### src/rtl/score_pkg.sv
// Shared types and constants for the BCD score keeper.
package score_pkg;

  typedef enum logic [1:0] {
    IDLE   = 2'd0,
    ADD    = 2'd1,
    COMMIT = 2'd2
  } state_t;

  localparam logic [3:0]  BCD_NINE   = 4'd9;
  localparam logic [31:0] SCORE_MAX  = 32'h9999_9999;
  localparam int          NUM_DIGITS = 8;

  // Out-of-range addend nibbles are treated as the largest decimal digit.
  function automatic logic [3:0] clamp_digit(input logic [3:0] d);
    return (d > BCD_NINE) ? BCD_NINE : d;
  endfunction

endpackage

### src/rtl/score_keeper_bcd_digit_add.sv
// Single-digit BCD adder with carry in/out; one instance is reused across all digits.
module bcd_digit_add (
  input  logic [3:0] a,
  input  logic [3:0] b,
  input  logic       cin,
  output logic [3:0] s,
  output logic       cout
);

  logic [4:0] bin;

  assign bin  = {1'b0, a} + {1'b0, b} + {4'b0000, cin};
  assign cout = (bin > 5'd9);
  // Adding 6 skips the six unused nibble codes; the carry out of bit 3 is dropped.
  assign s    = cout ? (bin[3:0] + 4'd6) : bin[3:0];

endmodule

### src/rtl/score_keeper.sv
// 8-digit BCD score accumulator with saturating serial add, high-score register and display mux.
module score_keeper
  import score_pkg::*;
#(
  parameter int          ADD_DIGITS = 2,
  parameter logic [31:0] HI_INIT    = 32'h0000_0000
) (
  input  logic                    clk,
  input  logic                    rst,
  input  logic                    play,
  input  logic                    clear,
  input  logic                    add_valid,
  input  logic [4*ADD_DIGITS-1:0] add_pts,
  output logic                    add_ready,
  input  logic                    game_over,
  input  logic                    disp_hi,
  output logic [3:0]              dig0,
  output logic [3:0]              dig1,
  output logic [3:0]              dig2,
  output logic [3:0]              dig3,
  output logic [3:0]              dig4,
  output logic [3:0]              dig5,
  output logic [3:0]              dig6,
  output logic [3:0]              dig7,
  output logic                    ovf,
  output logic                    new_hi
);

  state_t      state;
  state_t      state_nxt;
  logic        accept;
  logic [31:0] score;
  logic [31:0] high;
  logic [31:0] work;
  logic [31:0] addend;
  logic [31:0] addend_in;
  logic [31:0] shown;
  logic [2:0]  idx;
  logic        carry;
  logic [3:0]  sum_dig;
  logic        sum_cout;

  // Addend digits beyond ADD_DIGITS are tied to zero.
  for (genvar g = 0; g < NUM_DIGITS; g++) begin : g_addend
    if (g < ADD_DIGITS) begin : g_live
      assign addend_in[4*g +: 4] = clamp_digit(add_pts[4*g +: 4]);
    end else begin : g_zero
      assign addend_in[4*g +: 4] = 4'd0;
    end
  end

  bcd_digit_add u_digit_add (
    .a    (work[{idx, 2'b00} +: 4]),
    .b    (addend[{idx, 2'b00} +: 4]),
    .cin  (carry),
    .s    (sum_dig),
    .cout (sum_cout)
  );

  always_comb begin
    state_nxt = state;
    add_ready = 1'b0;
    accept    = 1'b0;
    case (state)
      IDLE: begin
        // rst is folded in so add_ready reads 0 while reset is held.
        add_ready = play & ~clear & rst;
        if (add_valid && add_ready) begin
          accept    = 1'b1;
          state_nxt = ADD;
        end
      end
      ADD: begin
        if (idx == 3'd7) state_nxt = COMMIT;
      end
      COMMIT: begin
        state_nxt = IDLE;
      end
      default: begin
        state_nxt = IDLE;
      end
    endcase
    if (clear) state_nxt = IDLE;
  end

  always_ff @(posedge clk or negedge rst) begin
    if (!rst) begin
      state  <= IDLE;
      idx    <= 3'd0;
      carry  <= 1'b0;
      score  <= 32'h0;
      high   <= HI_INIT;
      ovf    <= 1'b0;
      new_hi <= 1'b0;
    end else begin
      state  <= state_nxt;
      new_hi <= 1'b0;
      // Compares the committed score as it stood before this edge.
      if (game_over && (score > high)) begin
        high   <= score;
        new_hi <= 1'b1;
      end
      case (state)
        IDLE: begin
          if (accept) begin
            idx   <= 3'd0;
            carry <= 1'b0;
          end
        end
        ADD: begin
          idx   <= idx + 3'd1;
          carry <= sum_cout;
        end
        COMMIT: begin
          if (carry) begin
            score <= SCORE_MAX;
            ovf   <= 1'b1;
          end else begin
            score <= work;
          end
        end
        default: begin
        end
      endcase
      if (clear) begin
        score <= 32'h0;
        ovf   <= 1'b0;
      end
    end
  end

  // Working copies carry no reset; they are always loaded on accept before use.
  always_ff @(posedge clk) begin
    if (accept) begin
      work   <= score;
      addend <= addend_in;
    end else if (state == ADD) begin
      work[{idx, 2'b00} +: 4] <= sum_dig;
    end
  end

  assign shown = disp_hi ? high : score;
  assign dig0  = shown[3:0];
  assign dig1  = shown[7:4];
  assign dig2  = shown[11:8];
  assign dig3  = shown[15:12];
  assign dig4  = shown[19:16];
  assign dig5  = shown[23:20];
  assign dig6  = shown[27:24];
  assign dig7  = shown[31:28];

endmodule

### config.mk
export PLATFORM = asap7
export DESIGN_NAME = score_keeper
export DESIGN_NICKNAME = d
export VERILOG_FILES = /design/src/rtl/score_pkg.sv /design/src/rtl/score_keeper_bcd_digit_add.sv /design/src/rtl/score_keeper.sv
export SDC_FILE = /design/constraint.sdc
export NUM_CORES = 1
export LEC_CHECK = 0
export BUFFER_PORTS_ARGS = -buffer_cell BUFx2_ASAP7_75t_R
export CELL_PAD_IN_SITES_DETAIL_PLACEMENT = 0
export CELL_PAD_IN_SITES_GLOBAL_PLACEMENT = 2
export CORE_MARGIN = 0.5
export CORE_UTILIZATION = 40
export CORNER = TC
export DETAILED_ROUTE_END_ITERATION = 16
export GPL_ROUTABILITY_DRIVEN = 0
export PLACE_DENSITY = 0.8
export SYNTH_ARGS = -nofsm -noshare
export SYNTH_HDL_FRONTEND = slang
export SYNTH_SLANG_ARGS = --single-unit
### constraint.sdc
# times in ps, capacitances in fF
create_clock -name clk -period 700 [get_ports clk]
set_input_delay 35 -clock clk [delete_from_list [all_inputs] [get_ports clk]]
set_output_delay 35 -clock clk [all_outputs]
set_load 3 [all_outputs]
# [Word-level counts from Yosys, hierarchy flattened]
# Index checks and enable logic that the tools add are counted.
[totals] reg_bits=112 input_bits=15 out_inout_bits=35
[op_classes] add_sub_neg=5 n_lt_le_gt_ge=4 n_eq_ne=6 n_shift=4 n_mux=23 bitwise_logic=3 reduce_logical=10
[ops] op="$mux W32" n=6
[ops] op="$shiftx A32 B6 Y4" n=2
[ops] op="$bwmux W32" n=1
[ops] op="$gt A32 B32 Y1" n=1
[ops] op="$shift A4 B7 Y32 const A" n=1
[ops] op="$shiftx A4 B7 Y32" n=1
[ops] op="$gt A4 B4 Y1 const B" n=2
[ops] op="$mux W1" n=8
[ops] op="$reduce_bool A2 Y1" n=4
[ops] op="$neg A5 Y7" n=1
[ops] op="$mux W2" n=3
[ops] op="$ne A3 B3 Y1 const B" n=2
[ops] op="$pmux W3 S2" n=1
[ops] op="$reduce_and A2 Y1" n=3
[ops] op="$add A4 B4 Y5" n=1
[ops] op="$add A5 B1 Y5" n=1
[ops] op="$gt A5 B4 Y1 const B" n=1
[ops] op="$add A4 B3 Y4 const B" n=1
[ops] op="$mux W4" n=1
[ops] op="$pmux W2 S2" n=1
[ops] op="$add A3 B1 Y3 const B" n=1
[ops] op="$eq A3 B3 Y1 const B" n=1
[ops] op="$mux W3" n=1
[ops] op="$and A1 B1 Y1" n=2
[ops] op="other kinds (7)" n=8

# [Depth between registers and ports, before layout]
# Gate-level depths: netlist (run 1).
[logic_depth] depth_word=9 ltp_mapped=18

# [Hierarchy]
# From an unflattened synthesis (run 1), not the netlist that was laid out.
[hier_totals] cells_unflattened=746 hier_area_um2=102.177
[by_module_without_submodules] module="score_keeper" n_inst=1 cells_per_inst=723 area_per_inst_um2=99.581 seq_area_each_um2=38.958
[by_module_without_submodules] module="bcd_digit_add" n_inst=1 cells_per_inst=23 area_per_inst_um2=2.595 seq_area_each_um2=0.000

# [Least setup slack after synthesis (run 1)]
# OpenSTA, ideal clock, no wires.
[synth_path] kind="register to register" startpoint="register idx[1]" endpoint="register work[31]" setup_time_ps=18.8 arrival_ps=573.5 path_slack_ps=107.7 stages_incl_launch_ff=17 synth_period_minus_slack_ps=592.3 path_cell_list="DFFASRHQNx1 > BUFx6f > BUFx3 > BUFx2 > AND2x2 > AO21x1 > OA222x2 > AND2x2 > AO21x1 > FAx1 > INVx1 > MAJx2 > AOI21x1 > FAx1 > AOI211x1 > OA31x2 > OA21x2"
[synth_via] elab_chain_cells=9 word_cells_on_any_way=13
[synth_rtl] element="from (decl)" line_no="score_keeper.sv:38" rtl="logic [2:0] idx;"
[synth_rtl] element="from (signal assigned)" line_no="score_keeper.sv:111" rtl="idx <= idx + 3'd1;"
[synth_rtl] element="$shiftx A32 B6 Y4, on equally long branches" line_no="score_keeper.sv:53, score_keeper.sv:54"
[synth_rtl] element="$add A4 B4 Y5" line_no="score_keeper_bcd_digit_add.sv:12" rtl="assign bin = {1'b0, a} + {1'b0, b} + {4'b0000, cin};"
[synth_rtl] element="$add A5 B1 Y5" line_no="score_keeper_bcd_digit_add.sv:12"
[synth_rtl] element="$add A4 B3 Y4 / $gt A5 B4 Y1 (equally long branches)" line_no="score_keeper_bcd_digit_add.sv:15, score_keeper_bcd_digit_add.sv:13"
[synth_rtl] element="$mux W4" line_no="score_keeper_bcd_digit_add.sv:15" rtl="assign s = cout ? (bin[3:0] + 4'd6) : bin[3:0];"
[synth_rtl] element="$shiftx A4 B7 Y32" line_no="score_keeper.sv:138" rtl="work[{idx, 2'b00} +: 4] <= sum_dig;"
[synth_rtl] element="$bwmux W32 (*)" line_no="score_keeper.sv:138"
[synth_rtl] element="$mux W32 (*)" line_no="score_keeper.sv:137" rtl="end else if (state == ADD) begin"
[synth_rtl] element="$mux W32 (*)" line_no="score_keeper.sv:134" rtl="if (accept) begin"
[synth_rtl] element="to (signal assigned)" line_no="score_keeper.sv:135" rtl="work <= score;"
[synth_rtl] element="to (signal, indexed assignment)" line_no="score_keeper.sv:138"
[synth_rtl] element="to (decl)" line_no="score_keeper.sv:34" rtl="logic [31:0] work;"
# Mark *: on every way between the ends. The rest lies on a longest branch, timed or not. The select of a mux whose other input is x is not followed.
# A chain may end at the register's enable or synchronous reset.

# [Final worst setup path (run 1)]
# Ends and elaborated chain as after synthesis.

==> impl_results.md, run 1 <==
- Initial Util: 40.72%
- Hold Crit Start: add_pts[3]
- Final Hold Vio Count: 0
- R2r endpoint: work[31]
- Syn avg cell area: 0.1292 sq um
- Ports: 50
- Asr flop ratio synth: 64.29%
- Die Wd: 18.00 um
- Net Switching: 0.4022 mW
- Final setup violation count: 0
- WHS Path Cells: 4
- Internal: 0.4809 mW
- CP Capture Type: register
- Fin nets: 1000
- Reg-to-reg critical path startpoint: idx[1]
- Router iterations before antenna repair: 4
- Vias: 8803
- Seq/Total Area, Yosys: 33.70%
- Largest net degree at the start of global routing: 53
- Worst Path Max Fanout: 13
- Worst reg2reg setup slack: 31 ps
- Pre-CTS setup slack: 43.75 ps
- PwrDens: 7091 mW/mm^2
- Post-synth top area share: 23.61%
- Fmax: 1.495 GHz
- Site Rows: 62
- Min Tclk post-route: 668.8 ps
- Max_slew headroom: 8.908%
- Global route total overflow: 0
- FF-to-FF path depth: 11
- Fillcell total: 1572
- Routed WL per cell: 2.608 um
- Cts bufs inserted: 9
- Most common cell in the netlist: NAND2x1
- Global-route wire length before repair: 4416 um
- TNS Setup: 0 ps
- Multi-input logic area: 66.35 sq um
- Area Overhead vs Synth: 7.745%
- Synth area leaders: DFFASRHQNx1, NAND2x1, DFFHQNx1
- H-tree depth: 3
- CTS tree: done
- Post-CTS resize count: 0
- Worst vdd ir: 3.278 mV
- Root Buffer: BUFx4
- Core ar.: 283.8 sq um
- Total track usage: 10.98%
- Clk pin slew, worst setup/hold paths: 34 ps
- Fin area: 124.5 sq um
- Remaining antenna violation count after routing: 0
- Final Max Tran Viols: 0
- Clk Latency, worst-skew pair: 69 ps
- Top cells by count, synth: NAND2x1, INVx1, AO21x1
- Synth area leader: DFFASRHQNx1
- DP HPWL: 2023 um
- Post-CTS setup buffer count: 0
- RSZ-0062 raised after global routing: false
- DRC: 0
- Ratio of cells with drive above 1 in the final layout: 29.08%
- Port Buf Inserts: 49
- Initial drt markers: 230
- Count of cell types in the netlist: 43
- Flops & latches, synth: 112
- Synth Flop Type: DFFASRHQNx1
- Hold Path Class: input port to register
- Worst Max-Slew Pin Slew: 291.5 ps
- Final Skew: 5.790 ps
- Worst Path Required: 757 ps
- Vias in the first global route: 7704
- Routed vias/inst: 7.923
- Arr. time, crit path: 726 ps
- Clock power share: 12.6%
- Status: finished clean
- Wirelength, routed: 2897 um
- Die height: 18.00 um
- Crit Path Class: register to register
- Leakage: 97.46 nW
- Yosys warns: 1
- DP Area: 121.2 sq um
- Setup crit start kind: register
- Ant. Diodes: 0
- Maxcap violations: 0
- Logic gate share of total power: 59.8%
- Min-Delay Endpoint: addend[2]
- FF+latch area: 38.96 sq um
- Final worst-path cycle share: 95.54%
- Clock buffer depth: 2
- Post-Synthesis Cell Area: 115.6 sq um
- Cells after synthesis: 895
- Sw frac: 45.54%
- Sequential share of power: 27.6%
- Die Area: 324.0 sq um
- CTS sink cnt: 112
- Worst setup margin: 31.19 ps
-- per-stage QoR --
step,std cells,hold slack (ps),power [mW],utilization [%]
finish,1111,4.596,0.8832,43.88
detailed placement,1078,52.43,0.7711,42.72
global placement,1078,52.58,0.7716,42.72
global route,1111,0.7126,0.9150,43.88
floorplan,966,13.84,0.7084,-
CTS,1107,1.017,0.8812,43.72
-- cells by family after synthesis --
family / Yosys count / synth area share (%)
AOI/OAI and AO/OA: 320 / 32.20
and+or+nand+nor: 252 / 20.24
adders and majority gates: 6 / 0.8829
xor gates and xnor gates: 29 / 4.062
other: 1 / 0.03784
DFF: 112 / 33.70
buffers and inverters: 175 / 8.867
-- routing by layer --
layer | track usage [%] | routed length [um]
M7 | 0 | 0
M6 | 0 | 0
M5 | 1.444 | 32
M4 | 1.603 | 203
M3 | 21.67 | 1404
M2 | 28.81 | 1257
-- layout make-up --
class,instances,area share [%]
timing repair buffer,80,4.964
tie,72,2.529
clock inverter,2,0.1756
clock buffer,14,1.358
sequential,112,31.28
tap,124,2.903
multi-input combinational,607,53.28
inverter,100,3.512
-- registers in the layout (all words and copies together) (netlist names), 2 cells and up --
name / cells
idx: 3
addend: 8
high: 32
work: 32
score: 32
state: 2
-- timing repair --
item | CTS | global route
hold endpoints to repair | 32 | 2
hold buffers | 13 | 2
setup endpoints to repair | 0 | 0
-- worst max path at each step --
stage                     startpoint        to  cells after the start
after floorplan               idx[1]  work[31]                     16
after global placement        idx[1]  work[31]                     11
after detailed placement      idx[1]  work[31]                     11
after CTS                     idx[1]  work[31]                     11
after global routing          idx[1]  work[31]                     11
final                         idx[1]  work[31]                     11
-- cell usage in the layout, fill, tap and decap left out, types with 29 or more instances in the layout --
cell,netlist,routed
AO21x1,83,82
OAI21x1,29,29
TIEHIx1,1,72
NAND2x1,134,134
DFFASRHQNx1,72,72
BUFx2,63,65
DFFHQNx1,40,40
OR5x1,30,30
OA21x2,60,60
OA211x2,52,52
INVx1,100,100
-- worst max-delay path: stages (launching register included) --
cell         delay [ps]
DFFASRHQNx1          84
BUFx3                41
AND2x2               26
AO21x1               21
OA222x2              31
AO21x1               25
FAx1                 22
INVx1                21
FAx1                201
AOI211x1            105
OA31x2               52
OA21x2               21
-- power by group through the flow --
stage | Sequential [mW] | Clock (mW) | Combinational, mW
after floorplan | 0.238 | 0 | 0.470
after global placement | 0.249 | 0 | 0.522
after detailed placement | 0.249 | 0 | 0.522
after CTS | 0.243 | 0.113 | 0.525
after global routing | 0.246 | 0.118 | 0.551
final | 0.243 | 0.112 | 0.528
Note: power is estimated with default switching activity, not from simulation.
==> run 2: changes to the inputs <==
--- a/config.mk
+++ b/config.mk
@@ -5,6 +5,7 @@
 export SDC_FILE = /design/constraint.sdc
 export NUM_CORES = 1
 export LEC_CHECK = 0
+export ABC_AREA = 1
 export BUFFER_PORTS_ARGS = -buffer_cell BUFx2_ASAP7_75t_R
 export CELL_PAD_IN_SITES_DETAIL_PLACEMENT = 0
 export CELL_PAD_IN_SITES_GLOBAL_PLACEMENT = 2
@@ -13,7 +14,8 @@
 export CORNER = TC
 export DETAILED_ROUTE_END_ITERATION = 16
 export GPL_ROUTABILITY_DRIVEN = 0
-export PLACE_DENSITY = 0.8
+export HOLD_SLACK_MARGIN = 6.0
+export PLACE_DENSITY = 0.81
 export SYNTH_ARGS = -nofsm -noshare
 export SYNTH_HDL_FRONTEND = slang
 export SYNTH_SLANG_ARGS = --single-unit
==> impl_results.md, run 2 <==
- CTS sink cnt: 112 (unchanged)
- Wirelength, routed: 2337 um (-19%)
- Reg-to-reg critical path startpoint: idx[0]
- H-tree depth: 3 (unchanged)
- Worst reg2reg setup slack: 74 ps (+43 ps)
- CP Capture Type: register
- Final worst-path cycle share: 89.44% (-6.1 points)
- Vias in the first global route: 6937 (-10%)
- Flops & latches, synth: 112 (unchanged)
- Arr. time, crit path: 682 ps (-44 ps)
- Cells after synthesis: 864 (-3.5%)
- Top cells by count, synth: INVx1, NAND2x1, NOR2x1
- Clock buffer depth: 2 (unchanged)
- Initial Util: 40.63% (-0.088 points)
- Fillcell total: 1458 (-7.3%)
- DP HPWL: 1711 um (-15%)
- Minimum hold slack: 6.639 ps (+2.043 ps)
- Setup crit start kind: register
- Clk Latency, worst-skew pair: 70 ps (about the same)
- Final Core Density: 44.31% (+0.43 points)
- Ant. Diodes: 0 (unchanged)
- Post-synth top area share: 25.42% (+1.8 points)
- WL M3: 1107 um (-21%)
- Max_slew headroom: 32.12% (+23 points)
- Root Buffer: BUFx4
- Setup crit start: idx[0]
- Maxcap violations: 0 (unchanged)
- Post-Synthesis Cell Area: 107.4 sq um (-7.1%)
- Fin area: 117.1 sq um (-6.0%)
- Most common cell in the netlist: INVx1
- Post-CTS resize count: 0 (unchanged)
- Die height: 17.38 um (-3.4%)
- Cts bufs inserted: 9 (unchanged)
- Largest net degree at the start of global routing: 73 (+38%)
- Leakage: 95.11 nW (-2.4%)
- CTS tree: done
- Total track usage: 9.573% (-1.4 points)
- Worst Path Required: 756 ps (-2 ps)
- Yosys warns: 1 (unchanged)
- DRC: 0 (unchanged)
- Remaining antenna violation count after routing: 0 (unchanged)
- TNS Setup: 0 ps (unchanged)
- Ports: 50 (unchanged)
- FF-to-FF path depth: 14 (+3)
- Crit Path Class: register to register
- Area Overhead vs Synth: 9.045%
- Worst Path Max Fanout: 17 (+4)
- Status: finished clean
- Initial drt markers: 137 (-40%)
- Synth area leaders: DFFASRHQNx1, DFFHQNx1, NAND2x1
- Wl on M2: 1055 um (-16%)
- Final Skew: 6.322 ps (+0.5323 ps)
- Total Power: 0.7269 mW (-18%)
- Seq/Total Area, Yosys: 36.29% (+2.6 points)
- Global route total overflow: 0 (unchanged)
- Synth area leader: DFFASRHQNx1
- Final Max Tran Viols: 0 (unchanged)
- Clk pin slew, worst setup/hold paths: 32 ps (-2 ps)
- Routed WL per cell: 2.130 um (-18%)
- Worst vdd ir: 3.678 mV (+12%)
- Routed vias/inst: 7.024 (-11%)
- Min Tclk post-route: 626.0 ps (-42.77 ps)
- Site Rows: 60 (-3.2%)
- Hold Path Class: input port to async pin
- RSZ-0062 raised after global routing: false
- Port Buf Inserts: 49 (unchanged)
- Global-route wire length before repair: 3645 um (-17%)
- Final Hold Vio Count: 0 (unchanged)
- M4 wire length: 136 um (-33%)
- PwrDens: 6209 mW/mm^2 (-12%)
- Asr flop ratio synth: 64.29% (unchanged)
- Die Area: 302.1 sq um (-6.7%)
- Fin nets: 990 (-1.0%)
- Die Wd: 17.38 um (-3.4%)
- Commonest non-fill, non-tap cell in the layout: INVx1
- Router iterations before antenna repair: 4 (unchanged)
- Count of cell types in the netlist: 43 (unchanged)
- Fmax: 1.597 GHz (+6.8%)
- Worst Max-Slew Pin Slew: 217.2 ps (-74.27 ps)
- Final setup violation count: 0 (unchanged)
- Synth Flop Type: DFFASRHQNx1
- Biggest regs: high: 32 flops, score: 32 flops, work: 32 flops
- R2r endpoint: work[1]
- Syn avg cell area: 0.1243 sq um (-3.8%)
- Ratio of cells with drive above 1 in the final layout: 18.32% (-11 points)
- Core ar.: 264.2 sq um (-6.9%)
- Commonest cells after routing, fill and taps aside: INVx1, NAND2x1, NOR2x1
- Vias: 7705 (-12%)
- DP Area: 114.5 sq um (-5.6%)
-- run 2: changes by cell type after synthesis, sizes merged, moves of 26 or more --
| cell | delta |
|---|---|
| BUF | -26 |
| INV | +47 |
| NAND2 | -27 |
| NOR2 | +82 |
| OA21 | -27 |
| OA211 | -50 |
| OR5 | -31 |
-- run 2: routing by layer --
layer  global-route usage, %  vias to the layer above
M1                         -                     2974
M2                     25.02                     4368
M3                     18.33                      313
M4                     1.610                       48
M5                     1.971                        2
M6                         0                        0
M7                         0                        -
-- run 2: area by class of cell --
cell class	instances	area, sq um	share of cell area [%]
Inverter	147	6.474	5.530
Clock inverter	4	0.3499	0.2989
Clock buffer	12	1.181	1.009
Timing Repair Buffer	75	5.701	4.870
Tap cell	120	3.499	2.989
Tie cell	72	3.149	2.690
Multi-Input combinational cell	555	57.75	49.33
Sequential cell	112	38.96	33.28
-- run 2: critical path: stages (launching register included) --
cell and delay (ps):
DFFASRHQNx1 86, BUFx3 53, NOR2x2 35, AOI221x1 20
AO32x1 40, FAx1 23, INVx1 23, MAJx2 35
OAI21x1 16, FAx1 120, OAI21x1 72, NAND2x2 23
NAND2x2 30, NAND2x1 15, AOI21x1 13
-- run 2: stage by stage --
stage	cells	setup WS, ps
3_5_place_dp	1067	86.32
4_1_cts	1097	83.13
5_1_grt	1097	58.04
2_1_floorplan	935	121.2
3_3_place_gp	1067	96.59
6_report	1097	73.95
-- run 2: cell families after synthesis --
group,Yosys count,synth area share (%)
XOR/XNOR,15,2.255
AO/OA/AOI/OAI,266,27.50
flip-flops,112,36.29
other,1,0.04074
buffers and inverters,196,9.874
adder cells (fa/ha/maj),13,1.793
AND/OR/NAND/NOR,261,22.25
-- run 2: what timing repair did --
action	4_1_cts	5_1_grt
setup endpoints to repair	0	0
setup buffers	0	0
hold buffers	14	0
endpoints found under the hold margin	29	0
-- run 2: how the worst max path moves through the flow --
stage / slack (ps) / endpoint
3_3_place_gp: 97 / work[5]
5_1_grt: 58 / work[1]
4_1_cts: 83 / work[1]
6_report: 74 / work[1]
3_5_place_dp: 86 / work[9]
2_1_floorplan: 121 / work[18]
-- run 2: report_power, final --
group	switching, mW	internal, mW
logic	0.288	0.136
registers	0.0270	0.180
clock network	0.0647	0.0317
==> run 3: changes to the inputs <==
--- a/config.mk
+++ b/config.mk
@@ -10,12 +10,12 @@
 export CELL_PAD_IN_SITES_DETAIL_PLACEMENT = 0
 export CELL_PAD_IN_SITES_GLOBAL_PLACEMENT = 2
 export CORE_MARGIN = 0.5
-export CORE_UTILIZATION = 40
+export CORE_UTILIZATION = 41
 export CORNER = TC
 export DETAILED_ROUTE_END_ITERATION = 16
 export GPL_ROUTABILITY_DRIVEN = 0
 export HOLD_SLACK_MARGIN = 6.0
-export PLACE_DENSITY = 0.81
+export PLACE_DENSITY = 0.83
 export SYNTH_ARGS = -nofsm -noshare
 export SYNTH_HDL_FRONTEND = slang
 export SYNTH_SLANG_ARGS = --single-unit
==> impl_results.md, run 3 (synthesized netlist as in run 2, its figures left out) <==
- Vias: 7752 (+0.61%)
- Final Max Tran Viols: 0 (unchanged)
- PwrDens: 6253 mW/mm^2 (+0.70%)
- Final worst-path cycle share: 89.75% (+0.32 points)
- CP Buf/Inv Count: 4 (+2)
- Root Buffer: BUFx4
- Clk Latency, worst-skew pair: 70 ps (about the same)
- Die Area: 295.2 sq um (-2.3%)
- Post-CTS setup buffer count: 0 (unchanged)
- Final setup violation count: 0 (unchanged)
- Worst Path Required: 755 ps (about the same)
- Worst Max-Slew Pin Slew: 238.8 ps (+21.55 ps)
- RSZ-0062 raised after global routing: false
- Ratio of cells with drive above 1 in the final layout: 18.32% (unchanged)
- Wl on M2: 1063 um (+0.76%)
- Total track usage: 9.526% (-0.047 points)
- Ports: 50 (unchanged)
- Fmax: 1.592 GHz (-0.35%)
- Max incr delay on CP: 118 ps (about the same)
- Net Switching: 0.3768 mW (-0.65%)
- Routed WL per cell: 2.115 um (-0.72%)
- Leakage: 95.53 nW (+0.44%)
- CP max stage cell: FAx1
- TNS Setup: 0 ps (unchanged)
- CTS sink cnt: 112 (unchanged)
- Worst vdd ir: 2.429 mV (-34%)
- Sw frac: 51.40% (-0.77 points)
- Remaining antenna violation count after routing: 0 (unchanged)
- Setup crit start kind: register
- CP delay by family, top: adder cells
- Commonest cells after routing, fill and taps aside: INVx1, NAND2x1, NOR2x1
- Port Buf Inserts: 49 (unchanged)
- Arr. time, crit path: 684 ps (+2 ps)
- Crit Path Class: register to register
- Final Skew: 6.522 ps (+0.1997 ps)
- Maxcap violations: 0 (unchanged)
- Area Overhead vs Synth: 9.194%
- Logic gate share of total power: 57.9% (-0.3 points)
- Biggest regs: high: 32 flops, score: 32 flops, work: 32 flops
- Clock buffer depth: 2 (unchanged)
- Crit path cell chain: INVx1, BUFx3, NOR2x1, INVx1, OAI22x1, AOI221x1, AO32x1, FAx1, INVx1, MAJx2, OAI21x1, FAx1, OAI21x1, NAND2x2, NAND2x2, NAND2x1, AOI21x1
- Wirelength, routed: 2316 um (-0.90%)
- Initial drt markers: 170 (+24%)
- Cts bufs inserted: 9 (unchanged)
- Site Rows: 59 (-1.7%)
- Sequential share of power: 27.9% (-0.6 points)
- Die Wd: 17.18 um (-1.2%)
- Commonest non-fill, non-tap cell in the layout: INVx1
- Total Power: 0.7330 mW (+0.84%)
- Clk pin slew, worst setup/hold paths: 35 ps (+3 ps)
- DRC: 0 (unchanged)
- Core ar.: 256.3 sq um (-3.0%)
- Routed vias/inst: 7.079 (+0.79%)
- Global route total overflow: 0 (unchanged)
- Final Hold Vio Count: 0 (unchanged)
- Global-route wire length before repair: 3629 um (-0.44%)
- Min Tclk post-route: 628.3 ps (+2.228 ps)
- CP Capture Type: register
- M4 wire length: 141 um (+3.7%)
- Die height: 17.18 um (-1.2%)
- Router iterations before antenna repair: 4 (unchanged)
- Internal: 0.3561 mW (+2.4%)
- Fin nets: 990 (unchanged)
- Ant. Diodes: 0 (unchanged)
- Status: finished clean
- CTS tree: done
- Vias in the first global route: 6748 (-2.7%)
- Worst Path Max Fanout: 12 (-5)
- DP HPWL: 1704 um (-0.41%)
- Most used cell, CP: INVx1
- Initial Util: 41.88% (+1.2 points)
- Hold Path Class: input port to async pin
- Max_slew headroom: 25.38% (-6.7 points)
- H-tree depth: 3 (unchanged)
- Largest net degree at the start of global routing: 56 (-23%)
- WL M3: 1085 um (-2.0%)
- Clock power share: 14.2% (+0.9 points)
-- run 3: final timing paths --
check | endpoint | from | depth (start not counted) | slack, ps
hold / removal | high[27] | rst | 3 | 7
setup reg to reg | work[9] | idx[1] | 17 | 72
setup / recovery | work[9] | idx[1] | 17 | 72
max in group asynchronous | score[30] | rst | 3 | 615
min in group clk | ovf | clear | 4 | 12
hold reg to reg | high[4] | score[4] | 1 | 55
-- run 3: area by class of cell --
class | instances | area [sq um]
Clock buffer | 13 | 1.473
Sequential cell | 112 | 38.96
Tap cell | 118 | 3.441
Fill cell | 1430 | 139.1
Timing Repair Buffer | 75 | 5.715
Tie cell | 72 | 3.149
Clock inverter | 3 | 0.2624
Multi-Input combinational cell | 555 | 57.75
Inverter | 147 | 6.474
-- run 3: layer usage --
metal,global-route usage (%),part of all wire (%)
M2,25.67,46
M3,17.72,47
M4,1.878,6.1
M5,1.520,1.1
M6,0,0
M7,0,0
-- run 3: what timing repair did --
action	CTS	global route
endpoints found under the setup margin	0	0
hold buffers	13	0
hold endpoints to repair	26	0
gates resized for setup	0	0
-- run 3: power groups by stage --
stage	Combinational (mW)	Sequential (mW)	Clock [mW]
2_1_floorplan	0.369	0.206	0
3_3_place_gp	0.421	0.210	0
3_5_place_dp	0.422	0.210	0
4_1_cts	0.424	0.204	0.106
5_1_grt	0.443	0.206	0.111
6_report	0.425	0.204	0.104
-- run 3: worst reg2reg max path, stage by stage, from the launching register on --
cell	delay, ps
DFFASRHQNx1	64
INVx1	11
BUFx3	31
NOR2x1	37
INVx1	28
OAI22x1	17
AOI221x1	17
AO32x1	40
FAx1	22
INVx1	23
MAJx2	35
OAI21x1	16
FAx1	119
OAI21x1	71
NAND2x2	23
NAND2x2	30
NAND2x1	19
AOI21x1	14
-- run 3: stage by stage --
| stage | cell area [sq um] | hold slack [ps] | setup WS, ps | instances | utilization (%) |
|---|---|---|---|---|---|
| 2_1_floorplan | 110.5 | 13.84 | 121.2 | 935 | - |
| 3_3_place_gp | 114.5 | 50.90 | 83.87 | 1066 | 44.68 |
| 3_5_place_dp | 114.5 | 51.09 | 75.28 | 1066 | 44.68 |
| 4_1_cts | 117.2 | 9.935 | 72.09 | 1095 | 45.73 |
| 5_1_grt | 117.2 | 8.317 | 44.45 | 1095 | 45.73 |
| 6_report | 117.2 | 7.085 | 71.73 | 1095 | 45.73 |
